==> config.mk <==
export PLATFORM = asap7
export DESIGN_NAME = uart_rx_ctrl_flat
export DESIGN_NICKNAME = d
export VERILOG_FILES = /design/src/rtl/uart_rx_ctrl_if.sv /design/src/rtl/uart_rx_ctrl.sv /design/src/flat_wrapper.sv
export SDC_FILE = /design/constraint.sdc
export NUM_CORES = 1
export LEC_CHECK = 0
export BUFFER_PORTS_ARGS = -buffer_cell BUFx2_ASAP7_75t_R
export CAP_MARGIN = 30
export CELL_PAD_IN_SITES_DETAIL_PLACEMENT = 1
export CELL_PAD_IN_SITES_GLOBAL_PLACEMENT = 1
export CORE_ASPECT_RATIO = 1.5
export CORE_MARGIN = 0.75
export CORE_UTILIZATION = 32
export CORNER = BC
export CTS_BUF_LIST = BUFx4_ASAP7_75t_R BUFx8_ASAP7_75t_R
export CTS_CLUSTER_DIAMETER = 10
export DETAILED_ROUTE_END_ITERATION = 8
export GPL_TIMING_DRIVEN = 0
export PLACE_DENSITY = 0.69
export SLEW_MARGIN = 20
export SYNTH_ARGS = -nofsm -noshare
export SYNTH_HDL_FRONTEND = slang
export SYNTH_SLANG_ARGS = --single-unit
==> constraint.sdc <==
# times in ps, capacitances in fF
create_clock -name rx_clk -period 260 [get_ports rx_clk]
set_input_delay 52 -clock rx_clk [delete_from_list [all_inputs] [get_ports rx_clk]]
set_output_delay 52 -clock rx_clk [all_outputs]
set_load 10 [all_outputs]
==> src/rtl/uart_rx_ctrl_if.sv <==
// uart_rx_ctrl_if: received-frame delivery bus (valid/ready plus per-frame error flags)
interface uart_rx_ctrl_if #(parameter int DATA_WIDTH = 8);
  logic [DATA_WIDTH-1:0] rx_data;
  logic                  rx_valid;
  logic                  rx_ready;
  logic                  parity_error;
  logic                  frame_error;
  modport master (output rx_data, rx_valid, parity_error, frame_error, input rx_ready);
  modport slave  (input rx_data, rx_valid, parity_error, frame_error, output rx_ready);
endinterface

==> src/rtl/uart_rx_ctrl.sv <==
// uart_rx_ctrl: oversampling UART receiver with parity/framing/overrun reporting
module uart_rx_ctrl #(
  parameter int DATA_WIDTH  = 8,
  parameter int OVERSAMPLE  = 16,
  parameter int SYNC_STAGES = 2
) (
  input  logic           rx_clk,
  input  logic           resetn,
  input  logic           os_tick,
  input  logic           rxd,
  input  logic           parity_en,
  input  logic           parity_odd,
  input  logic           two_stop,
  uart_rx_ctrl_if.master rx,
  output logic           overrun,
  output logic           busy
);
  localparam int TW = $clog2(OVERSAMPLE);
  localparam int BW = $clog2(DATA_WIDTH);
  localparam logic [TW-1:0] T_HALF = TW'(OVERSAMPLE / 2 - 1);
  localparam logic [TW-1:0] T_LAST = TW'(OVERSAMPLE - 1);
  localparam logic [BW-1:0] B_LAST = BW'(DATA_WIDTH - 1);
  localparam logic [2:0] IDLE   = 3'd0;
  localparam logic [2:0] START  = 3'd1;
  localparam logic [2:0] DATA   = 3'd2;
  localparam logic [2:0] PARITY = 3'd3;
  localparam logic [2:0] STOP1  = 3'd4;
  localparam logic [2:0] STOP2  = 3'd5;
  localparam logic [2:0] BRK    = 3'd6;
  logic [SYNC_STAGES-1:0] sync_q;
  logic                   rxd_s;
  logic [2:0]             state;
  logic [TW-1:0]          tick_cnt;
  logic [BW-1:0]          bit_cnt;
  logic [DATA_WIDTH-1:0]  shift;
  logic                   cfg_par, cfg_odd, cfg_two;
  logic                   perr, ferr;
  logic                   mid, last, ferr_now, done, hs;
  assign rxd_s    = sync_q[SYNC_STAGES-1];
  assign mid      = os_tick && tick_cnt == T_HALF;
  assign last     = os_tick && tick_cnt == T_LAST;
  assign ferr_now = ferr || !rxd_s;
  assign done     = last && ((state == STOP1 && !cfg_two) || state == STOP2);
  assign hs       = rx.rx_valid && rx.rx_ready;
  assign busy     = state != IDLE;
  // metastability synchroniser; resets to the idle (high) line level
  always_ff @(posedge rx_clk or negedge resetn)
    if (!resetn) sync_q <= '1;
    else         sync_q <= {sync_q[SYNC_STAGES-2:0], rxd};
  // frame FSM: start validation, mid-bit sampling, parity and stop checks
  always_ff @(posedge rx_clk or negedge resetn) begin
    if (!resetn) begin
      state    <= IDLE;
      tick_cnt <= '0;
      bit_cnt  <= '0;
      shift    <= '0;
      cfg_par  <= 1'b0;
      cfg_odd  <= 1'b0;
      cfg_two  <= 1'b0;
      perr     <= 1'b0;
      ferr     <= 1'b0;
    end else begin
      if (os_tick) tick_cnt <= last ? '0 : tick_cnt + 1'b1;
      case (state)
        IDLE: begin
          tick_cnt <= '0;
          if (!rxd_s) begin
            state   <= START;
            cfg_par <= parity_en;
            cfg_odd <= parity_odd;
            cfg_two <= two_stop;
            perr    <= 1'b0;
            ferr    <= 1'b0;
          end
        end
        START:
          if (mid) begin
            state    <= rxd_s ? IDLE : DATA;
            tick_cnt <= '0;
            bit_cnt  <= '0;
          end
        DATA:
          if (last) begin
            shift   <= {rxd_s, shift[DATA_WIDTH-1:1]};
            bit_cnt <= bit_cnt == B_LAST ? '0 : bit_cnt + 1'b1;
            if (bit_cnt == B_LAST) state <= cfg_par ? PARITY : STOP1;
          end
        PARITY:
          if (last) begin
            perr  <= (^shift ^ rxd_s) != cfg_odd;
            state <= STOP1;
          end
        STOP1:
          if (last) begin
            ferr  <= !rxd_s;
            state <= cfg_two ? STOP2 : (rxd_s ? IDLE : BRK);
          end
        STOP2:
          if (last) begin
            ferr  <= ferr_now;
            state <= ferr_now ? BRK : IDLE;
          end
        BRK:     if (rxd_s) state <= IDLE;
        default: state <= IDLE;
      endcase
    end
  end
  // output holding register: deliver on completion, or record an overrun if still unread
  always_ff @(posedge rx_clk or negedge resetn) begin
    if (!resetn) begin
      rx.rx_data      <= '0;
      rx.rx_valid     <= 1'b0;
      rx.parity_error <= 1'b0;
      rx.frame_error  <= 1'b0;
      overrun         <= 1'b0;
    end else begin
      if (hs) begin
        rx.rx_valid <= 1'b0;
        overrun     <= 1'b0;
      end
      if (done) begin
        if (!rx.rx_valid || rx.rx_ready) begin
          rx.rx_data      <= shift;
          rx.rx_valid     <= 1'b1;
          rx.parity_error <= perr;
          rx.frame_error  <= ferr_now;
        end else begin
          overrun <= 1'b1;
        end
      end
    end
  end
endmodule

==> src/flat_wrapper.sv <==
// flat-port wrapper written by rule: the top's interface ports become plain ports
module uart_rx_ctrl_flat 
#(
  parameter int DATA_WIDTH  = 8,
  parameter int OVERSAMPLE  = 16,
  parameter int SYNC_STAGES = 2
)
  (rx_clk, resetn, os_tick, rxd, parity_en, parity_odd, two_stop, overrun, busy, rx_rx_data, rx_rx_valid, rx_parity_error, rx_frame_error, rx_rx_ready);
  uart_rx_ctrl_if #(.DATA_WIDTH(DATA_WIDTH)) rx_i ();
  input  logic rx_clk;
  input  logic resetn;
  input  logic os_tick;
  input  logic rxd;
  input  logic parity_en;
  input  logic parity_odd;
  input  logic two_stop;
  output logic overrun;
  output logic busy;
  output wire logic [$bits(rx_i.rx_data)-1:0] rx_rx_data;
  output wire logic [$bits(rx_i.rx_valid)-1:0] rx_rx_valid;
  output wire logic [$bits(rx_i.parity_error)-1:0] rx_parity_error;
  output wire logic [$bits(rx_i.frame_error)-1:0] rx_frame_error;
  input wire logic [$bits(rx_i.rx_ready)-1:0] rx_rx_ready;
  assign rx_rx_data = rx_i.rx_data;
  assign rx_rx_valid = rx_i.rx_valid;
  assign rx_parity_error = rx_i.parity_error;
  assign rx_frame_error = rx_i.frame_error;
  assign rx_i.rx_ready = rx_rx_ready;
  uart_rx_ctrl #(.DATA_WIDTH(DATA_WIDTH), .OVERSAMPLE(OVERSAMPLE), .SYNC_STAGES(SYNC_STAGES)) u_core (.rx_clk(rx_clk), .resetn(resetn), .os_tick(os_tick), .rxd(rxd), .parity_en(parity_en), .parity_odd(parity_odd), .two_stop(two_stop), .rx(rx_i), .overrun(overrun), .busy(busy));
endmodule
==> impl_metrics.toml, run 1 <==
[status]
status = "finished, final reports clean"

[grt]
grt_max_degree = 38
grt_pass1_vias = 1897
overflow = 0
grt_pass1_wl_um = 885
grtUsageTotal_pct = 5.64

[synth]
synthesis.area_um2 = 29.9
async_flop_share_pct = 100
avgSynthCellArea_um2 = 0.151
synth-warning-count = 1
synth_cell_types = 40
postSynthCellCount = 198
synth-seq-cells = 37
synth_ff_type = "DFFASRHQNx1"
yosysSeqAreaShare_pct = 46.8

[floorplan]
io_pins = 21
rows = 43
die_h_um = 13.3
die_w_um = 9.40
die-area_um2 = 125
start_util_pct = 32.7
core_um2 = 91.5

[power]
pwr-share-comb_pct = 51.1
pwr-share-seq_pct = 32.4
p_leak_uw = 0.0191
vdd_drop_max_v = 0.00592
power_frac_clock_pct = 16.6
power_density_nw_per_um2 = 22800
power.total_uw = 828
p_int_uw = 481
switching_share_pct = 41.9
p_sw_uw = 347

[cells_and_area]
fillers = 573
antenna_cells = 0
finalNetCount = 269
stdcell_count = 348
area_growth_pct = 21.2
drive_gt1_share_pct = 37.4
final_cell_mix = "DFFASRHQNx1, TIEHIx1, INVx1"

[timing]
fin_hold_ws_ps = 6.60
post-route-min-period_ps = 248
finalSetupViolations = 0
clock_skew_ps = 2.34
worst_pin_slew_ps = 128
finalCritPeriodShare_pct = 95.4
max_freq_mhz = 4030
final-max-slew-violation-count = 0
max-slew-margin-rel_pct = 60.1
finalHoldViolCount = 0
fin_tns_setup_ps = 0
rsz0062_at_grt = "false"

[critical_path]
cp.required_ps = 208
cpPeakStageDelay_ps = 44
cp_max_fo = 10
worstSetupPathType = "reg -> out"
worstPathCellList = "BUFx6f -> INVx5 -> BUFx12f -> OR3x1 -> BUFx2 -> BUFx3"
worstSetupEndpointType = "primary output"
arrival_ps = 196
cp_slowest_cell = "DFFASRHQNx1"
critPathLaunchType = "flip-flop"
rrSetupSlack_ps = 42

[drt]
drt-initial-drc-count = 54
wl_per_cell_um = 1.49
viasPerCell = 5.45
route.m3.wl_um = 299
highest_layer = "M5"
drt-m2-wl_um = 175
ant_nets = 0
wl_m4_um = 26
wl_um = 520
dr.pass1.iters = 2
drc = 0
vias = 1895

[clock_network]
cts_setup_buffers = 0
clock_latency_ps = 43
cts_buffer_depth = 2
post_cts_resized = 1
cts_tree = "done"
clk_pin_slew_ps = 18
cts_root_buffer = "BUFx4"
holdBufCountCts = 0
htreeDepth = 2
clock-sinks = 37
cts_buffers = 5

[placed_design]
io_buffers = 20
place_inst = 340
gp_congestion = 0.532
hpwlAfterDp_um = 395

[run]
drv_cap = 0

[min_path]
hold_class = "in -> reg"
==> kinds of logic after synthesis <==
family	Yosys count	share of synthesized area, %
flip-flops	37	46.8
XOR/XNOR	11	5.89
AO/OA/AOI/OAI	55	20.5
AND/OR/NAND/NOR	58	18.4
other	1	0.146
buffers and inverters	36	8.18
==> final cells by class <==
class	count	area, um2	share of cell area [%]
tie cells	37	1.62	4.46
repair buffers	20	1.47	4.06
clock buffers	5	0.510	1.41
well taps	86	2.51	6.91
multi-input cells	124	13.4	37.0
plain buffers	8	1.12	3.09
clock inverters	3	0.262	0.723
flip-flops and latches	37	14.0	38.7
inverters	28	1.34	3.70
==> cells in the mapped netlist (2+ instances only) <==
| master | number | area (um2) |
|---|---|---|
| AND2x2 | 10 | 0.875 |
| OR2x2 | 2 | 0.175 |
| OA211x2 | 5 | 0.583 |
| XNOR2x2 | 10 | 1.60 |
| AND3x1 | 4 | 0.350 |
| OAI21x1 | 7 | 0.816 |
| OR3x1 | 4 | 0.350 |
| AOI21x1 | 8 | 0.933 |
| OA21x2 | 18 | 1.84 |
| INVx1 | 26 | 1.14 |
| NAND2x1 | 15 | 1.31 |
| DFFASRHQNx1 | 37 | 14.0 |
| BUFx6f | 4 | 0.583 |
| AND4x1 | 2 | 0.204 |
| OR3x2 | 3 | 0.306 |
| OR4x1 | 2 | 0.204 |
| AND4x2 | 3 | 0.350 |
| AO21x1 | 9 | 0.787 |
| AND5x1 | 2 | 0.233 |
| NOR2x1 | 7 | 0.612 |
==> critical path: cells and delay by family (launching register included) <==
family | cells | cell delay (ps)
buffers and inverters | 5 | 83
DFF | 1 | 44
and+or+nand+nor | 1 | 20
==> stage by stage <==
step | setup WS [ps] | util, % | instance area, um2
after floorplan | 64.5 | - | 31.5
after global placement | 48.2 | 38.8 | 35.5
after detailed placement | 47.0 | 38.8 | 35.5
after CTS | 7.02 | 39.6 | 36.3
after global routing | 3.16 | 39.6 | 36.3
final | 11.9 | 39.6 | 36.3
==> path summary, 6_finish.rpt <==
path | startpoint | end | cells past startpoint
min reg2reg | u_core.sync_q[0] | u_core.sync_q[1] | 1
max in group asynchronous | resetn | u_core.sync_q[1] | 1
min in group asynchronous | resetn | u_core.rx.rx_valid | 1
max reg2reg | u_core.tick_cnt[3] | u_core.rx.rx_data[6] | 7
min | rxd | u_core.sync_q[0] | 1
max | u_core.state[2] | busy | 6
==> per-layer routing <==
layer	global-route usage, %	vias up
M3	12.9	58
M6	0	0
M1	-	753
M5	2.50	0
M4	1.58	14
M7	0	-
M2	10.2	1070
==> power by group through the flow <==
stage,clock [uW],combinational (uW),sequential [uW]
3_5_place_dp,0,423,275
2_1_floorplan,0,373,268
3_3_place_gp,0,421,274
6_report,137,423,268
4_1_cts,141,425,269
5_1_grt,147,442,272
==> registers in the layout, indices dropped and copies added (netlist names) <==
register and flops:
u_core.ferr 1, u_core.cfg_two 1, u_core.rx.rx_valid 1, u_core.state 3, u_core.cfg_odd 1, u_core.shift 8
u_core.overrun 1, u_core.cfg_par 1, u_core.sync_q 2, u_core.rx.parity_error 1, u_core.perr 1, u_core.rx.frame_error 1
u_core.bit_cnt 3, u_core.tick_cnt 4, u_core.rx.rx_data 8
Note: power is estimated with default switching activity, not from simulation.
==> inputs of run 2 (changes only) <==
CAP_MARGIN = unset   (was 30)
SETUP_SLACK_MARGIN = 40.0   (was unset)
==> run 2 against run 1 <==
Effect of this change:
- power rose by 3.7%
- core utilization rose by 0.78 points
- highest routed layer unchanged
- final cell count grew 2.0%
- critical path type unchanged
- die area unchanged
- global-route usage is 0.080 points higher
- sequential cell count unchanged
- register-to-register slack improved by 7 ps
- worst setup slack gained 26 ps
- via count increased by 1.5%
- non-clock buffer count increased by 7
- hold slack barely moved
==> impl_metrics.toml, run 2 (synthesis gave the netlist of run 1 again) <==
[cells_and_area]
drive_gt1_share_pct = 39.0
final_cell_mix = "DFFASRHQNx1, TIEHIx1, INVx1"
largestRegisters = "u_core.rx.rx_data (8), u_core.shift (8), u_core.tick_cnt (4)"
finish.utilization_pct = 40.4
fillers = 583
antenna_cells = 0
area_growth_pct = 23.6
finalNetCount = 276

[timing]
finalCritPeriodShare_pct = 85.6
max_freq_mhz = 4490
rsz0062_at_grt = "true"
max-slew-margin-rel_pct = 60.6
clock_skew_ps = 2.45
finalSetupViolations = 0
finalHoldViolCount = 0
worst_pin_slew_ps = 126
final-max-slew-violation-count = 0
post-route-min-period_ps = 223
fin_tns_setup_ps = 0

[floorplan]
start_util_pct = 32.7
core_um2 = 91.5
die_w_um = 9.40
rows = 43
io_pins = 21
die_h_um = 13.3
die-area_um2 = 125

[power]
power_density_nw_per_um2 = 23200
vdd_drop_max_v = 0.00596
p_leak_uw = 0.0200

[grt]
grt_pass1_wl_um = 894
grt_max_degree = 38
overflow = 0
grtUsageTotal_pct = 5.72
grt_pass1_vias = 1896

[critical_path]
critPathLaunchType = "flip-flop"
arrival_ps = 171
cpPeakStageDelay_ps = 43
cp_slowest_cell = "DFFASRHQNx1"
cp_max_fo = 9
worstPathCellList = "BUFx4f -> INVx4 -> OR3x1 -> BUFx3 -> BUFx6f"
cp.required_ps = 208
worstSetupPathType = "reg -> out"
worstSetupEndpointType = "primary output"

[drt]
viasPerCell = 5.42
wl_m4_um = 25
dr.pass1.iters = 2
route.m3.wl_um = 304
drt-m2-wl_um = 179
wl_um = 528
vias = 1923
wl_per_cell_um = 1.49
ant_nets = 0
drt-initial-drc-count = 61
drc = 0

[clock_network]
cts_buffer_depth = 2
clk_pin_slew_ps = 18
cts_tree = "done"
clock_latency_ps = 43
cts_buffers = 5
holdBufCountCts = 0
htreeDepth = 2
cts_root_buffer = "BUFx4"
clock-sinks = 37

[placed_design]
io_buffers = 20
hpwlAfterDp_um = 395
gp_congestion = 0.532

[status]
status = "finished, final reports clean"

[run]
drv_cap = 0

[min_path]
hold_class = "in -> reg"
-- run 2: path summary, 6_finish.rpt --
check | start | endpoint | slack (ps) | depth (start not counted)
worst min register to register | u_core.sync_q[0] | u_core.sync_q[1] | 31 | 1
min in group asynchronous | resetn | u_core.rx.rx_valid | 30 | 1
worst min-delay path | rxd | u_core.sync_q[0] | 7 | 1
worst max-delay path | u_core.state[0] | busy | 37 | 5
worst max register to register | u_core.state[2] | u_core.state[0] | 48 | 8
max in group asynchronous | resetn | u_core.sync_q[1] | 176 | 1
-- run 2: metal layers --
metal	share of wire, %	vias up	track usage (%)
M1	-	767	-
M2	34	1084	10.3
M3	58	57	13.2
M4	4.7	15	1.58
M5	3.6	0	2.50
M6	0	0	0
M7	0	-	0
-- run 2: per-stage QoR --
stage | cells | instance area (um2) | power (uW) | setup WS (ps) | hold slack, ps
2_1_floorplan | 234 | 31.5 | 641 | 64.5 | 26.2
3_3_place_gp | 340 | 35.5 | 695 | 48.2 | 31.4
3_5_place_dp | 340 | 35.5 | 698 | 47.0 | 31.3
4_1_cts | 351 | 36.7 | 859 | 36.1 | 5.09
5_1_grt | 355 | 37.0 | 891 | 30.9 | 4.43
6_report | 355 | 37.0 | 859 | 37.5 | 6.61
-- run 2: final cells by class --
cell class                 instances  area [um2]  area share [%]
timing repair buffer              27        2.14            5.79
clock inverter                     3       0.262           0.709
multi-input combinational        124        13.4            36.3
buffer                             8        1.14            3.07
tie                               37        1.62            4.37
sequential                        37        14.0            37.9
tap                               86        2.51            6.78
clock buffer                       5       0.510            1.38
inverter                          28        1.37            3.70
-- run 2: timing repair --
action / in CTS / in global routing
pin swaps: 1 / 2
setup buffers: 3 / 4
setup endpoints to repair: 1 / 8
gates resized for setup: 7 / 0
-- run 2: report_power, final --
group	leakage [uW]	switching (uW)	internal [uW]
combinational	0.0152	237	217
clock	0.000576	83.5	53.8
sequential	0.00420	34.8	233
-- run 2: critical path, delay by kind of cell, from the launching register on --
kind / cells / cell delay [ps]
simple gates: 1 / 21
flops: 1 / 43
buf+inv: 4 / 60
